### src/rtl/formula_evaluator.sv
// formula_evaluator: clause-by-clause CNF evaluation, one literal per
// cycle, reporting SAT/CONFLICT/UNRESOLVED and the first unit clause.
package formula_pkg;
    localparam int number_literal = 8;
    localparam int number_clauses = 4;
    localparam int width_litarray = $clog2(number_literal);
    localparam int width_clausearray = $clog2(number_clauses);

    typedef logic [width_litarray:0] lidx_t;
    typedef logic [width_clausearray:0] cidx_t;

    localparam lidx_t LIT_MAX = lidx_t'(number_literal);
    localparam cidx_t CLAUSE_MAX = cidx_t'(number_clauses);

    localparam logic [1:0] ST_UNRES = 2'b00;
    localparam logic [1:0] ST_SAT = 2'b01;
    localparam logic [1:0] ST_CONFLICT = 2'b10;

    typedef struct packed {
        logic  val;
        lidx_t num;
    } literal_t;

    typedef struct packed {
        lidx_t                          len;
        literal_t [number_literal-1:0] lits;
    } clause_t;

    typedef struct packed {
        cidx_t                         len;
        clause_t [number_clauses-1:0] clauses;
    } formula;

    // Over-long lengths are clamped to the storage the struct provides.
    function automatic lidx_t clause_len(input clause_t c);
        return (c.len > LIT_MAX) ? LIT_MAX : c.len;
    endfunction

    function automatic cidx_t clause_count(input formula f);
        return (f.len > CLAUSE_MAX) ? CLAUSE_MAX : f.len;
    endfunction
endpackage

module formula_evaluator
    import formula_pkg::*;
#(
    parameter bit STOP_ON_CONFLICT = 1'b1
) (
    input  logic                      clock,
    input  logic                      reset,
    input  formula                    formula_in,
    input  logic [number_literal-1:0] assign_val,
    input  logic [number_literal-1:0] assign_def,
    formula_evaluator_if.slave        eval
);
    typedef enum logic [1:0] {IDLE, SCAN, CLOSE, DONE} state_t;

    state_t                    state;
    formula                    f;
    logic [number_literal-1:0] val_q;
    logic [number_literal-1:0] def_q;
    cidx_t                     ci;
    lidx_t                     li;

    logic                      tflag;
    logic [1:0]                ucnt;
    literal_t                  ulast;
    logic                      conf_seen;
    logic                      all_sat;
    logic                      unit_seen;
    cidx_t                     conf_idx;
    literal_t                  unit_lit;

    logic                      busy_q;
    logic                      done_q;
    logic [1:0]                status_q;
    cidx_t                     conflict_q;
    logic                      unit_found_q;
    lidx_t                     unit_num_q;
    logic                      unit_val_q;

    clause_t                   cur_c;
    clause_t                   next_c;
    literal_t                  lit;
    lidx_t                     cur_len;
    lidx_t                     next_len;
    lidx_t                     nm1;
    cidx_t                     nci;
    cidx_t                     last_c;
    logic                      lit_ok;
    logic                      lit_true;
    logic                      lit_un;
    logic                      sat;
    logic                      conflict;
    logic                      unit;

    assign cur_c = f.clauses[ci[width_clausearray-1:0]];
    assign nci = ci + cidx_t'(1);
    assign next_c = f.clauses[nci[width_clausearray-1:0]];
    assign cur_len = clause_len(cur_c);
    assign next_len = clause_len(next_c);
    assign last_c = clause_count(f) - cidx_t'(1);

    // Literal numbers are 1-based; 0 and out-of-range numbers never count.
    assign lit = cur_c.lits[li[width_litarray-1:0]];
    assign lit_ok = (lit.num != '0) && (lit.num <= LIT_MAX);
    assign nm1 = lit.num - lidx_t'(1);
    assign lit_true = lit_ok && def_q[nm1[width_litarray-1:0]]
                      && (val_q[nm1[width_litarray-1:0]] == lit.val);
    assign lit_un = lit_ok && !def_q[nm1[width_litarray-1:0]];

    assign sat = tflag || (cur_len == '0);
    assign conflict = !sat && (ucnt == 2'd0);
    assign unit = !sat && (ucnt == 2'd1);

    always_ff @(posedge clock) begin
        if (reset) begin
            state        <= IDLE;
            f            <= '0;
            val_q        <= '0;
            def_q        <= '0;
            ci           <= '0;
            li           <= '0;
            tflag        <= 1'b0;
            ucnt         <= 2'd0;
            ulast        <= '0;
            conf_seen    <= 1'b0;
            all_sat      <= 1'b0;
            unit_seen    <= 1'b0;
            conf_idx     <= '0;
            unit_lit     <= '0;
            busy_q       <= 1'b0;
            done_q       <= 1'b0;
            status_q     <= ST_UNRES;
            conflict_q   <= '0;
            unit_found_q <= 1'b0;
            unit_num_q   <= '0;
            unit_val_q   <= 1'b0;
        end else begin
            unique case (state)
                IDLE: begin
                    done_q <= 1'b0;
                    // The done cycle itself is still closing out: no restart.
                    if (eval.start && !done_q) begin
                        f            <= formula_in;
                        val_q        <= assign_val;
                        def_q        <= assign_def;
                        ci           <= '0;
                        li           <= '0;
                        tflag        <= 1'b0;
                        ucnt         <= 2'd0;
                        ulast        <= '0;
                        conf_seen    <= 1'b0;
                        all_sat      <= 1'b1;
                        unit_seen    <= 1'b0;
                        conf_idx     <= '0;
                        unit_lit     <= '0;
                        busy_q       <= 1'b1;
                        status_q     <= ST_UNRES;
                        conflict_q   <= '0;
                        unit_found_q <= 1'b0;
                        unit_num_q   <= '0;
                        unit_val_q   <= 1'b0;
                        if (formula_in.len == '0)
                            state <= DONE;
                        else if (clause_len(formula_in.clauses[0]) == '0)
                            state <= CLOSE;
                        else
                            state <= SCAN;
                    end
                end
                SCAN: begin
                    if (lit_true)
                        tflag <= 1'b1;
                    if (lit_un) begin
                        if (ucnt != 2'd2)
                            ucnt <= ucnt + 2'd1;
                        ulast <= lit;
                    end
                    if (li == cur_len - lidx_t'(1))
                        state <= CLOSE;
                    else
                        li <= li + lidx_t'(1);
                end
                CLOSE: begin
                    if (!sat)
                        all_sat <= 1'b0;
                    if (conflict && !conf_seen) begin
                        conf_seen <= 1'b1;
                        conf_idx  <= ci;
                    end
                    if (unit && !unit_seen) begin
                        unit_seen <= 1'b1;
                        unit_lit  <= ulast;
                    end
                    tflag <= 1'b0;
                    ucnt  <= 2'd0;
                    li    <= '0;
                    if ((conflict && STOP_ON_CONFLICT) || ci == last_c) begin
                        state <= DONE;
                    end else begin
                        ci    <= nci;
                        state <= (next_len == '0) ? CLOSE : SCAN;
                    end
                end
                DONE: begin
                    done_q       <= 1'b1;
                    busy_q       <= 1'b0;
                    conflict_q   <= conf_idx;
                    unit_found_q <= unit_seen;
                    unit_num_q   <= unit_lit.num;
                    unit_val_q   <= unit_lit.val;
                    if (conf_seen)
                        status_q <= ST_CONFLICT;
                    else if (all_sat)
                        status_q <= ST_SAT;
                    else
                        status_q <= ST_UNRES;
                    state <= IDLE;
                end
                default: state <= IDLE;
            endcase
        end
    end

    assign eval.busy         = busy_q;
    assign eval.done         = done_q;
    assign eval.status       = status_q;
    assign eval.conflict_idx = conflict_q;
    assign eval.unit_found   = unit_found_q;
    assign eval.unit_num     = unit_num_q;
    assign eval.unit_val     = unit_val_q;
endmodule

### src/rtl/formula_evaluator_if.sv
// formula_evaluator_if: start/done handshake and result bundle
// between the DPLL search controller and the formula evaluator.
interface formula_evaluator_if #(
    parameter int clause_bits = 2,
    parameter int lit_bits = 3
);
    logic                 start;
    logic                 busy;
    logic                 done;
    logic [1:0]           status;
    logic [clause_bits:0] conflict_idx;
    logic                 unit_found;
    logic [lit_bits:0]    unit_num;
    logic                 unit_val;

    modport master (
        output start,
        input  busy, done, status, conflict_idx,
        input  unit_found, unit_num, unit_val
    );

    modport slave (
        input  start,
        output busy, done, status, conflict_idx,
        output unit_found, unit_num, unit_val
    );
endinterface

### src/flat_wrapper.sv
// flat-port wrapper written by rule: the top's interface ports become plain ports
module formula_evaluator_flat import formula_pkg::*;
#(
    parameter bit STOP_ON_CONFLICT = 1'b1
)
  (clock, reset, formula_in, assign_val, assign_def, eval_start, eval_busy, eval_done, eval_status, eval_conflict_idx, eval_unit_found, eval_unit_num, eval_unit_val);
  formula_evaluator_if #(.clause_bits(width_clausearray), .lit_bits(width_litarray)) eval_i ();
  input  logic clock;
  input  logic reset;
  input  formula formula_in;
  input  logic [number_literal-1:0] assign_val;
  input  logic [number_literal-1:0] assign_def;
  input wire logic [$bits(eval_i.start)-1:0] eval_start;
  output wire logic [$bits(eval_i.busy)-1:0] eval_busy;
  output wire logic [$bits(eval_i.done)-1:0] eval_done;
  output wire logic [$bits(eval_i.status)-1:0] eval_status;
  output wire logic [$bits(eval_i.conflict_idx)-1:0] eval_conflict_idx;
  output wire logic [$bits(eval_i.unit_found)-1:0] eval_unit_found;
  output wire logic [$bits(eval_i.unit_num)-1:0] eval_unit_num;
  output wire logic [$bits(eval_i.unit_val)-1:0] eval_unit_val;
  assign eval_i.start = eval_start;
  assign eval_busy = eval_i.busy;
  assign eval_done = eval_i.done;
  assign eval_status = eval_i.status;
  assign eval_conflict_idx = eval_i.conflict_idx;
  assign eval_unit_found = eval_i.unit_found;
  assign eval_unit_num = eval_i.unit_num;
  assign eval_unit_val = eval_i.unit_val;
  formula_evaluator #(.STOP_ON_CONFLICT(STOP_ON_CONFLICT)) u_core (.clock(clock), .reset(reset), .formula_in(formula_in), .assign_val(assign_val), .assign_def(assign_def), .eval(eval_i));
endmodule
### config.mk
export PLATFORM = ihp-sg13g2
export DESIGN_NAME = formula_evaluator_flat
export DESIGN_NICKNAME = d
export VERILOG_FILES = /design/src/rtl/formula_evaluator.sv /design/src/rtl/formula_evaluator_if.sv /design/src/flat_wrapper.sv
export SDC_FILE = /design/constraint.sdc
export NUM_CORES = 1
export LEC_CHECK = 0
export BUFFER_PORTS_ARGS = -buffer_cell sg13g2_buf_1
export CORE_AREA = 18 18 217 220
export CTS_CLUSTER_SIZE = 4
export DETAILED_ROUTE_END_ITERATION = 6
export DIE_AREA = 0 0 235 238
export PLACE_DENSITY = 0.89
export SYNTH_ARGS = -nofsm -noshare
export SYNTH_HDL_FRONTEND = slang
export SYNTH_SLANG_ARGS = --single-unit
### constraint.sdc
create_clock -name clock -period 2.6 [get_ports clock]
set_input_delay 0.52 -clock clock [delete_from_list [all_inputs] [get_ports clock]]
set_output_delay 0.52 -clock clock [all_outputs]
set_load 0.05 [all_outputs]
* Yosys cells after proc, flatten, opt, wreduce, memory -nomap -nowiden *
Cells that the tools add are included.

word-level totals
  register bits after elaboration = 236
  RAM bits = 0
  latch bits = 0
  logic and storage cells = 219
  output and inout port bits = 13
  memory bits (read-only) = 0
  memories = 0

cells by class
  order comparisons = 9
  reductions and logical operators = 38
  div/mod/pow operators = 0
  $add $sub $neg = 6
  bitwise logic cells = 0
  shift-type cells = 0
  mux-type cells = 57
  multipliers = 0
  eq/ne operators = 18

operators by type and width
  operator              number
  $bmux W44 S2          2
  $mux W44              2
  $reduce_and A3 Y1     7
  $mux W2               10
  $mux W4               5
  $mux W5               4
  $pmux W5 S2           2
  $pmux W3 S2           3
  $bmux W5 S3           1
  $ne A2 B1 Y1 const B  7
  $pmux W1 S2           7
  $gt A4 B4 Y1 const B  3
  $logic_not A4 Y1      3
  $mux W3               4
  $pmux W4 S3           1
  $logic_and A1 B1 Y1   9
  $mux W1               9
  $lt A3 B4 Y1 const B  2
  $ne A2 B2 Y1 const B  4
  $pmux W2 S4           1
  $pmux W4 S2           1
  $bmux W1 S3           2
  $lt A2 B3 Y1 const B  2
  $pmux W2 S3           1
  23 further kinds      36

* Longest topological paths before layout *
Gate-level depths: netlist of run 1.

  word-level depth = 11
  mapped depth = 14

* Worst setup path after synthesis of run 1 *
No wires, ideal clock.

  kind = register -> register
  start = reg u_core.li[1]
  end = reg u_core.ucnt[1]
  setup slack = 0.755 ns
  cell stages (with the launch flop) = 14
  buffers on the path = 4
  library setup time = 0.126 ns
  data required time = 2.474 ns
  arrival = 1.719 ns
  cells stage by stage = dfrbpq_1 -> buf_16 -> mux4_1 -> a22oi_1 -> nand4_1 -> and3_1 -> buf_2 -> a221oi_1 -> buf_2 -> mux2_1 -> buf_2 -> or3_1 -> mux2_1 -> a21oi_1

on the way
  longest elaborated chain between the ends = 9
  elaborated cells on any way between the ends = 12
  classes of those cells = add/sub: 1; order compare: 1; eq/ne: 1; mux: 4; reduce/logical: 5

RTL lines
  item                             RTL line                  RTL
  start, declared                  formula_evaluator.sv:63   lidx_t li;
  start signal, assigned           formula_evaluator.sv:183  li <= li + lidx_t'(1);
  $bmux W5 S3 *                    formula_evaluator.sv:105  assign lit = cur_c.lits[li[width_litarray-1:0]];
  $mux W5 (not written as such) *  formula_evaluator.sv:105
  $sub A3 B1 Y3                    formula_evaluator.sv:107  assign nm1 = lit.num - lidx_t'(1);
  $bmux W1 S3                      formula_evaluator.sv:110  assign lit_un = lit_ok && !def_q[nm1[width_litarray-1:0]];
  $mux W1 (not written as such)    formula_evaluator.sv:110
  $logic_not A1 Y1                 formula_evaluator.sv:110
  $logic_and A1 B1 Y1 *            formula_evaluator.sv:110
  $ne A2 B1 Y1 (no line) *         -
  $reduce_and A4 Y1 (no line) *    -
  end signal, assigned             formula_evaluator.sv:177  ucnt <= ucnt + 2'd1;
  end, declared                    formula_evaluator.sv:66   logic [1:0] ucnt;

Every way passes the cells marked *; elsewhere a longest branch is shown, timed or not. The select of a mux whose other input is x is not followed.
A chain may end at the register's enable or synchronous reset.

* Worst setup path after layout of run 1 *
  start = reg u_core.li[1]
  end = reg u_core.ucnt[0]

The elaborated chain is that of the path after synthesis.

==> flow_summary_export.csv, run 1 <==
group,metric,value,unit
routing,top_signal_layer_used,"Metal5",
global_routing,first_pass_grt_wire_length,93990,um
power_and_ir_drop,pwr-share-comb,14.1,%
worst_hold_path,min_path_type,"reg -> reg",
sta,timing.max_slew.rel_slack,63.77,%
power_and_ir_drop,intPower,10750,uW
power_and_ir_drop,power.ir.vdd_worst,0.01770,V
sta,skew,0.02059,ns
routing,metal2Wirelength,29960,um
worst_setup_path,worst_setup_slack_for_register_to_register_paths,0.1,ns
place,post-place-cells,1800,
logic_synthesis,postSynthCellCount,1313,
cts,worst_skew_pair.late_latency,0.40,ns
worst_setup_path,worst_ep_required_time,2.87,ns
power_and_ir_drop,fraction_of_power_consumed_by_sequential_logic,41.7,%
die,initial_utilization,55.77,%
place,port-buffer-count,210,
routing,ant_nets,0,
finish,multi_input_comb_area,9411,um2
global_routing,grt_remaining_overflow,0,
sta,rsz0062_at_grt,"no",
cts,cts_num_sinks,236,
power_and_ir_drop,sw_frac_of_total,21.86,%
die,fp-row-count,53,
routing,num_vias,12220,
place,gp_routability_congestion,0.5404,
worst_setup_path,timing.critical_path.from_type,"register",
sta,finalWorstSetupSlack,0.09579,ns
die,floorplan.tapcells,0,
sta,slew_violations,0,
die,coreArea,39810,um2
place,place_hpwl,41510,um
sta,setup_total_negative_slack,0,ns
place,dpl_worst_slack,0.2627,ns
run_status,status,"finished with violations",
worst_setup_path,critPathCaptureType,"register",
cts,clkSlewWorstSetupHoldPaths,0.02,ns
global_routing,grt_pass1_vias,12240,
sta,setup-violations-final,0,
cts,ctsRootBufferMaster,"sg13g2_buf_8",
die,die_x,235,um
logic_synthesis,post_synth.cell_area_avg,16.91,um2
power_and_ir_drop,power_leakage,0.9045,uW
routing,drt_iter0_drc,1271,
global_routing,number_of_antenna_violations_at_the_first_check_in_global_routing,0,
cts,cts_inserted_buffers,76,
sta,finalHoldViolCount,0,
global_routing,grt_start_max_net_pins,17,
die,design.die.area,55930,um2
routing,finalWirelength,63000,um
sta,tightest_slew,0.9084,ns
cts,cts_hold_buffers,0,
cts,htree_depth,4,
finish,flow.area_growth_from_synthesis,31.77,%
run_status,violations,"max-fanout violations",
logic_synthesis,mappedNetlistArea,22200,um2
cts,max_clock_buf_depth,3,
global_routing,groute.usage.overall,14.68,%
finish,commonest_non_fill_non_tap_cell_in_the_layout,"sg13g2_nand2_1",
finish,area.sequential,11560,um2
worst_setup_path,critical_path_arrival,2.78,ns
worst_setup_path,timing.critical_path.cells,"buf_1, buf_2, mux4_1, nand2_1, nand4_1, and3_1, a221oi_1, a22oi_1, buf_4, nand4_1, buf_1, mux2_1, a21oi_1",
flow_run,max-cap-violations,0,
worst_setup_path,worst-setup-path-type,"reg -> reg",
sta,fmaxAchievable,0.3993,GHz
worst_setup_path,crit_path_max_fanout,8,
logic_synthesis,yosysUniqueCellTypes,35,
sta,finalWorstPathRequiredPeriod,2.504,ns
logic_synthesis,ys_ff_latch,236,
routing,routed_wl_metal3,25250,um
cts,tritoncts,"built",
finish,diodes_inserted,0,
routing,metal4_wirelength,7566,um
die,top_level_ports,211,
finish,num-fill-cells,1526,
worst_setup_path,critical-path-slowest-cell,"sg13g2_dfrbpq_1",
logic_synthesis,synth.yosys.warnings,1,
routing,vias_per_instance,6.484,
finish,layoutNonFillerInstCount,1884,
power_and_ir_drop,proportion_of_power_drawn_by_the_clock_network,44.3,%
power_and_ir_drop,power.density,470.1,nW/um2
sta,drv_fanout,1,
routing,drt_first_pass_iters,5,
routing,wl_per_cell,33.44,um
routing,drc,0,
finish,finish.utilization,73.49,%
finish,final_net_count,2079,
finish,post_route_cells_drive_above_1_share,5.998,%
finish,final_cell_mix,"sg13g2_nand2_1, sg13g2_buf_1, sg13g2_a21oi_1",
power_and_ir_drop,netSwitchingPower,3007,uW
logic_synthesis,yosysSeqAreaShare,52.07,%
worst_setup_path,max_stage_delay,0.34,ns
sta,layout_worst_path_cycle_share,96.32,%
die,die-height,238,um
## worst max-delay path: cells and delay by family (launching register included)
kind / cells / cell delay (ns)
buffers and inverters: 4 / 0.69
AND/OR/NAND/NOR: 4 / 0.50
AO/OA/AOI/OAI: 3 / 0.49
multiplexers: 2 / 0.36
flip-flops: 1 / 0.34
## Yosys cell counts
cell / n / area, um2
sg13g2_a21o_1: 5 / 63.50
sg13g2_a21oi_1: 239 / 2168
sg13g2_a221oi_1: 5 / 72.58
sg13g2_a22oi_1: 10 / 108.5
sg13g2_and2_1: 6 / 54.43
sg13g2_and3_1: 4 / 50.80
sg13g2_and3_2: 1 / 12.70
sg13g2_and4_1: 2 / 29.03
sg13g2_buf_1: 85 / 616.9
sg13g2_buf_16: 4 / 181.4
sg13g2_buf_2: 9 / 81.65
sg13g2_buf_4: 6 / 87.09
sg13g2_buf_8: 6 / 141.5
sg13g2_dfrbpq_1: 236 / 11560
sg13g2_inv_1: 18 / 97.98
sg13g2_inv_2: 3 / 21.77
sg13g2_mux2_1: 26 / 471.7
sg13g2_mux4_1: 41 / 1562
sg13g2_nand2_1: 436 / 3164
sg13g2_nand2b_1: 13 / 117.9
sg13g2_nand3_1: 31 / 281.2
sg13g2_nand3b_1: 7 / 88.91
sg13g2_nand4_1: 10 / 108.9
sg13g2_nor2_1: 34 / 246.8
sg13g2_nor2b_1: 12 / 108.9
sg13g2_nor3_1: 15 / 136.1
sg13g2_nor4_1: 8 / 87.09
sg13g2_nor4_2: 2 / 43.55
sg13g2_o21ai_1: 19 / 172.4
sg13g2_or2_1: 2 / 18.14
sg13g2_or3_1: 4 / 50.80
sg13g2_or4_1: 5 / 72.58
sg13g2_tiehi: 1 / 7.258
sg13g2_xnor2_1: 4 / 58.06
sg13g2_xor2_1: 4 / 58.06
## layout make-up
| cell class | instances | share of cell area [%] |
|---|---|---|
| Timing Repair Buffer | 365 | 9.575 |
| Sequential cell | 236 | 39.51 |
| Clock buffer | 81 | 12.48 |
| Tie cell | 236 | 5.854 |
| Multi-Input combinational cell | 945 | 32.17 |
| Inverter | 21 | 0.4093 |
## worst paths after layout
check,end,cells after the start,start
worst max-delay path,u_core.ucnt[0],13,u_core.li[1]
worst min-delay path,u_core.unit_lit[0],2,u_core.unit_lit[0]
worst max register to register,u_core.ucnt[0],13,u_core.li[1]
worst min register to register,u_core.unit_lit[0],2,u_core.unit_lit[0]
## per-stage QoR
step | total power, uW | hold slack [ns] | instance area [um2]
6_report | 13750 | 0.2906 | 29260
5_1_grt | 14070 | 0.2489 | 29260
3_5_place_dp | 7468 | 0.2875 | 25570
3_3_place_gp | 7386 | 0.2849 | 25570
4_1_cts | 13650 | 0.2700 | 29240
2_1_floorplan | 6901 | 0.2716 | 23910
## cells by family (layout without fill, tap and decap cells)
| logic type | after synthesis | after routing | share of synthesized area (%) |
|---|---|---|---|
| xor gates and xnor gates | 8 | 8 | 0.5230 |
| muxes | 67 | 67 | 9.160 |
| and+or+nand+nor | 592 | 592 | 21.04 |
| DFF | 236 | 236 | 52.07 |
| other | 1 | 236 | 0.03269 |
| buffers and inverters | 131 | 467 | 5.532 |
| AOI/OAI and AO/OA | 278 | 278 | 11.64 |
## power by group through the flow
stage / sequential, uW / combinational [uW] / clock, uW
2_1_floorplan: 5630 / 1270 / 0
3_3_place_gp: 5720 / 1670 / 0
3_5_place_dp: 5740 / 1730 / 0
4_1_cts: 5720 / 1850 / 6070
5_1_grt: 5760 / 2070 / 6240
6_report: 5730 / 1940 / 6090
## timing repair
action / in CTS / in global routing
endpoints found under the setup margin: 2 / 7
setup buffers: 2 / 1
pin swaps: 1 / 1
gates resized for setup: 0 / 2
## metal layers
metal   track usage [%]  up-vias
Metal4            3.113       14
Metal5          0.09947        -
Metal3            20.80      880
Metal1                -     5601
Metal2            36.55     5720
## registers in the layout, summed over array words and instances, names as in the netlist, 2 cells and up
| register | count |
|---|---|
| u_core.unit_lit | 5 |
| u_core.conf_idx | 3 |
| u_core.def_q | 8 |
| u_core.ci | 3 |
| u_core.eval.unit_num | 4 |
| u_core.ulast | 5 |
| u_core.eval.conflict_idx | 3 |
| u_core.state | 2 |
| u_core.val_q | 8 |
| u_core.eval.status | 2 |
| u_core.f | 179 |
| u_core.li | 4 |
| u_core.ucnt | 2 |
Power figures use the tool's default switching activity.
==> run 2, diff against run 1 <==
- CORE_AREA: 18 18 217 220 -> 18 18 220 223
- DIE_AREA: 0 0 235 238 -> 0 0 238 241
- PLACE_DENSITY: 0.89 -> 0.87
- SKIP_LAST_GASP: default -> 1
==> run 2 against run 1 <==
  * The flow still finishes with violations (max-fanout violations)
  * Non-clock buffer count fell by 7
  * Clock power barely moved
  * Sequential share of layout area rose by 0.23 points
  * Register-to-register slack improved by 0.11 ns
  * Clock skew fell by 0.010 ns
  * Fmax rose by 4.8%
  * First-iteration DRC count fell by 9.4%
  * Clock-buffer cell count did not move
  * Die area rose by 2.6%
  * Via count fell by 2.0%
  * Worst hold slack improved by 0.0032 ns
  * Sequential power barely moved
==> flow_summary_export.csv, run 2 (synthesis gave the netlist of run 1 again) <==
group,metric,value,unit
cts,worst_skew_pair.late_latency,0.39,ns
sta,finalWorstSetupSlack,0.2104,ns
place,port-buffer-count,210,
die,initial_utilization,54.98,%
global_routing,number_of_antenna_violations_at_the_first_check_in_global_routing,2,
power_and_ir_drop,power.density,468.2,nW/um2
cts,htree_depth,4,
die,die-height,241,um
finish,flow.area_growth_from_synthesis,30.99,%
sta,finalHoldViolCount,0,
sta,fmaxAchievable,0.4185,GHz
run_status,status,"finished with violations",
sta,setup-violations-final,0,
routing,wl_per_cell,31.83,um
routing,finalWirelength,59750,um
sta,finalWorstPathRequiredPeriod,2.390,ns
finish,finish.utilization,72.02,%
global_routing,metal2_usage,34.01,%
routing,drc,0,
finish,area.sequential,11560,um2
global_routing,metal3_usage,20.10,%
routing,vias_per_instance,6.379,
power_and_ir_drop,power_leakage,0.9383,uW
flow_run,max-cap-violations,0,
cts,max_clock_buf_depth,3,
sta,rsz0062_at_grt,"no",
power_and_ir_drop,power.ir.vdd_worst,0.01075,V
power_and_ir_drop,fraction_of_power_consumed_by_sequential_logic,42.1,%
finish,largest_register_ff_count,179,
worst_setup_path,worst_setup_slack_for_register_to_register_paths,0.21,ns
cts,post_cts_setup_buffers,0,
routing,drt_iter0_drc,1151,
power_and_ir_drop,sw_frac_of_total,21.60,%
place,place_hpwl,41590,um
sta,tightest_slew,0.4410,ns
cts,ctsRootBufferMaster,"sg13g2_buf_8",
finish,multi_input_comb_area,9408,um2
finish,diodes_inserted,0,
cts,cts_num_sinks,236,
sta,timing.max_slew.rel_slack,82.41,%
power_and_ir_drop,proportion_of_power_drawn_by_the_clock_network,44.7,%
die,fp-row-count,53,
run_status,violations,"max-fanout violations",
sta,setup_total_negative_slack,0,ns
global_routing,grt_remaining_overflow,0,
finish,largest_registers,"u_core.f (179), u_core.def_q (8), u_core.val_q (8)",
finish,commonest_non_fill_non_tap_cell_in_the_layout,"sg13g2_nand2_1",
routing,num_vias,11970,
finish,num-fill-cells,1629,
place,dpl_worst_slack,0.2723,ns
sta,slew_violations,0,
finish,final_cell_mix,"sg13g2_nand2_1, sg13g2_buf_1, sg13g2_a21oi_1",
die,floorplan.tapcells,0,
finish,largest-register,"u_core.f",
finish,final_net_count,2072,
global_routing,first_pass_grt_wire_length,89420,um
global_routing,grt_use_metal4,2.116,%
die,coreArea,40390,um2
global_routing,groute.usage.overall,13.61,%
die,die_x,238,um
cts,clkSlewWorstSetupHoldPaths,0.02,ns
routing,ant_nets,0,
cts,post_cts_resize_count,0,
sta,layout_worst_path_cycle_share,91.91,%
worst_hold_path,min_path_type,"reg -> reg",
finish,finish.instance_area,29090,um2
worst_setup_path,timing.critical_path.from_type,"register",
worst_setup_path,crit_path_max_fanout,8,
power_and_ir_drop,intPower,10680,uW
finish,post_route_cells_drive_above_1_share,5.328,%
die,top_level_ports,211,
worst_setup_path,critPathCaptureType,"register",
cts,cts_hold_buffers,0,
worst_setup_path,worst_ep_required_time,2.87,ns
place,post-place-cells,1796,
sta,drv_fanout,1,
global_routing,grt_start_max_net_pins,17,
routing,drt_first_pass_iters,5,
worst_setup_path,worst-setup-path-type,"reg -> reg",
power_and_ir_drop,netSwitchingPower,2942,uW
sta,skew,0.01041,ns
power_and_ir_drop,pwr-share-comb,13.2,%
cts,tritoncts,"built",
global_routing,gr-max-usage-layer,"Metal2",
global_routing,grt_pass1_vias,11980,
place,placed_area,25430,um2
finish,layoutNonFillerInstCount,1877,
die,design.die.area,57360,um2
place,gp_routability_congestion,0.5509,
worst_setup_path,critical_path_arrival,2.66,ns
cts,cts_inserted_buffers,76,
-- run 2: changes by cell type in the layout (fill, tap and decap cells not counted), sizes merged --
cell / delta
buf: -7
-- run 2: path summary, 6_finish.rpt --
path                       from                 end  cells after the start
max                u_core.li[1]        u_core.tflag                     10
max reg2reg        u_core.li[1]        u_core.tflag                     10
min          u_core.unit_lit[0]  u_core.unit_lit[0]                      2
min reg2reg  u_core.unit_lit[0]  u_core.unit_lit[0]                      2
-- run 2: worst max-delay path: stages, from the launching register on --
cell	delay [ns]
sg13g2_dfrbpq_1	0.24
sg13g2_buf_2	0.16
sg13g2_nor2b_1	0.28
sg13g2_nand3_1	0.16
sg13g2_and4_1	0.13
sg13g2_a221oi_1	0.29
sg13g2_buf_1	0.24
sg13g2_or3_1	0.15
sg13g2_nand4_1	0.30
sg13g2_or4_1	0.24
sg13g2_o21ai_1	0.08
-- run 2: layer usage --
layer	part of all wire, %	up-vias	wire length [um]
Metal1	-	5591	-
Metal2	47	5604	28330
Metal3	42	759	25310
Metal4	9.9	19	5908
Metal5	0.33	-	196
-- run 2: final cells by class --
cell class | instances | share of cell area (%)
Sequential cell | 236 | 39.75
Multi-Input combinational cell | 945 | 32.34
Clock buffer | 81 | 12.56
Timing Repair Buffer | 358 | 9.051
Tie cell | 236 | 5.889
Inverter | 21 | 0.4117
-- run 2: power groups by stage --
stage	Clock, uW	Combinational (uW)	Sequential [uW]
2_1_floorplan	0	1270	5630
3_3_place_gp	0	1610	5720
3_5_place_dp	0	1670	5730
4_1_cts	6070	1750	5720
5_1_grt	6240	1960	5750
6_report	6090	1800	5730
-- run 2: per-stage QoR --
| step | hold slack (ns) | power, uW |
|---|---|---|
| 2_1_floorplan | 0.2716 | 6901 |
| 3_3_place_gp | 0.2849 | 7333 |
| 3_5_place_dp | 0.2913 | 7405 |
| 4_1_cts | 0.2668 | 13540 |
| 5_1_grt | 0.2634 | 13950 |
| 6_report | 0.2938 | 13620 |
==> run 3, diff against run 2 <==
- BUFFER_PORTS_ARGS: -buffer_cell sg13g2_buf_1 -> -buffer_cell sg13g2_buf_2
==> run 3 against run 2 <==
  * The run still ends with max-fanout violations unresolved
  * Flip-flop and latch count is the same
  * Core utilization grew 0.93 points
  * Clock power is essentially flat
  * Sequential share of layout area shrank 0.51 points
  * Die area is the same
  * Critical endpoint is now u_core.ucnt[1]
==> flow_summary_export.csv, run 3 (synthesis gave the netlist of run 1 again) <==
group,metric,value,unit
cts,worst_skew_pair.late_latency,0.40,ns
cts,cts_hold_buffers,0,
routing,finalWirelength,59970,um
global_routing,grt_start_max_net_pins,17,
sta,setup_total_negative_slack,0,ns
die,design.die.area,57360,um2
sta,slew_violations,0,
run_status,status,"finished with violations",
cts,htree_depth,4,
place,gp_routability_congestion,0.5453,
power_and_ir_drop,power_total,13640,uW
worst_setup_path,crit_top_cell,"sg13g2_mux2_1",
routing,vias_per_instance,6.315,
run_status,violations,"max-fanout violations",
sta,drv_fanout,1,
power_and_ir_drop,power_leakage,0.9298,uW
routing,ant_nets,0,
finish,diodes_inserted,0,
die,die_x,238,um
power_and_ir_drop,power.density,462.8,nW/um2
place,port-buffer-count,210,
worst_setup_path,timing.critical_path.from_type,"register",
finish,commonest_non_fill_non_tap_cell_in_the_layout,"sg13g2_nand2_1",
die,initial_utilization,54.98,%
cts,clkSlewWorstSetupHoldPaths,0.02,ns
flow_run,max-cap-violations,0,
global_routing,number_of_antenna_violations_at_the_first_check_in_global_routing,0,
worst_setup_path,timing.critical_path.cells,"buf_2, mux4_1, a22oi_1, nand4_1, and3_1, a221oi_1, mux2_1, buf_1, or3_1, mux2_1, a21oi_1",
finish,largest-register,"u_core.f",
sta,rsz0062_at_grt,"no",
finish,final_net_count,2073,
global_routing,grt_pass1_vias,11960,
worst_setup_path,critPathCaptureType,"register",
die,fp-row-count,53,
global_routing,first_pass_grt_wire_length,89520,um
worst_setup_path,cp_top_family,"multiplexers",
worst_setup_path,max_stage_delay,0.32,ns
routing,drt_first_pass_iters,5,
global_routing,grt_remaining_overflow,0,
sta,finalWorstPathRequiredPeriod,2.473,ns
cts,tritoncts,"built",
routing,drt_iter0_drc,1085,
finish,largest_register_ff_count,179,
worst_setup_path,critical_path_arrival,2.74,ns
cts,post_cts_setup_buffers,0,
worst_setup_path,crit_path_max_fanout,7,
worst_setup_path,worst-setup-path-type,"reg -> reg",
sta,fmaxAchievable,0.4043,GHz
routing,drc,0,
global_routing,groute.usage.overall,13.59,%
sta,finalHoldViolCount,0,
finish,largest_registers,"u_core.f (179), u_core.def_q (8), u_core.val_q (8)",
sta,timing.max_slew.rel_slack,84.75,%
cts,post_cts_resize_count,0,
finish,final_cell_mix,"sg13g2_nand2_1, sg13g2_a21oi_1, sg13g2_dfrbpq_1, sg13g2_tiehi, sg13g2_buf_2",
routing,wl_per_cell,31.93,um
die,die-height,241,um
sta,setup-violations-final,0,
sta,skew,0.02162,ns
finish,post_route_cells_drive_above_1_share,16.29,%
cts,max_clock_buf_depth,3,
cts,ctsRootBufferMaster,"sg13g2_buf_8",
die,top_level_ports,211,
sta,layout_worst_path_cycle_share,95.12,%
routing,num_vias,11860,
worst_hold_path,min_path_type,"reg -> reg",
power_and_ir_drop,power.ir.vdd_worst,0.007135,V
cts,cts_inserted_buffers,76,
worst_setup_path,count_of_buffer_and_inverter_cells_on_the_critical_path,2,
cts,cts_num_sinks,236,
die,floorplan.tapcells,0,
worst_setup_path,critical-path-slowest-cell,"sg13g2_dfrbpq_1",
sta,tightest_slew,0.3823,ns
worst_setup_path,worst_ep_required_time,2.87,ns
place,place_hpwl,41280,um
finish,flow.area_growth_from_synthesis,32.68,%
die,coreArea,40390,um2
-- run 3: cell types whose count changed in the layout (fill, tap and decap cells not counted) --
cell          previous run  this run
sg13g2_buf_4             2         1
sg13g2_buf_1           345       140
sg13g2_buf_2            11       218
-- run 3: power breakdown --
group	internal, uW	total, uW	switching, uW
registers	5500	5730	236
logic	731	1830	1100
clock network	4480	6080	1600
total	10700	13600	2930
-- run 3: layer usage --
| metal | track usage (%) | vias up | routed length [um] |
|---|---|---|---|
| Metal5 | 0 | - | 28 |
| Metal2 | 34.12 | 5617 | 29230 |
| Metal1 | - | 5595 | - |
| Metal3 | 20.50 | 637 | 25780 |
| Metal4 | 1.507 | 10 | 4931 |
-- run 3: path summary, 6_finish.rpt --
kind / start / to / slack [ns] / depth (start not counted)
max: u_core.li[1] / u_core.ucnt[1] / 0.13 / 11
min: u_core.conf_idx[2] / u_core.eval.conflict_idx[2] / 0.29 / 2
max reg2reg: u_core.li[1] / u_core.ucnt[1] / 0.13 / 11
min reg2reg: u_core.conf_idx[2] / u_core.eval.conflict_idx[2] / 0.29 / 2
-- run 3: worst reg2reg max path: cells and delay by family, from the launching register on --
| kind | cells | stage delay, ns |
|---|---|---|
| DFF | 1 | 0.32 |
| AOI/OAI and AO/OA | 3 | 0.44 |
| buffers and inverters | 2 | 0.37 |
| muxes | 3 | 0.68 |
| and+or+nand+nor | 3 | 0.54 |
-- run 3: cell type report --
cell class | instances | area (um2)
Timing Repair Buffer | 359 | 3008
Fill cell | 1599 | 10930
Sequential cell | 236 | 11560
Tie cell | 236 | 1713
Multi-Input combinational cell | 945 | 9408
Clock buffer | 81 | 3652
Inverter | 21 | 119.8
-- run 3: per-stage QoR --
stage                     setup slack [ns]  cells  hold slack (ns)  cell area, um2  utilization, %
after global routing               0.01937   1878           0.2181           29460           72.95
after detailed placement            0.2345   1797           0.2899           25810           63.90
after floorplan                     0.7550   1548           0.2716           23910               -
after CTS                           0.1634   1878           0.2747           29460           72.95
after global placement              0.3245   1797           0.2863           25810           63.90
final                               0.1269   1878           0.2907           29460           72.95
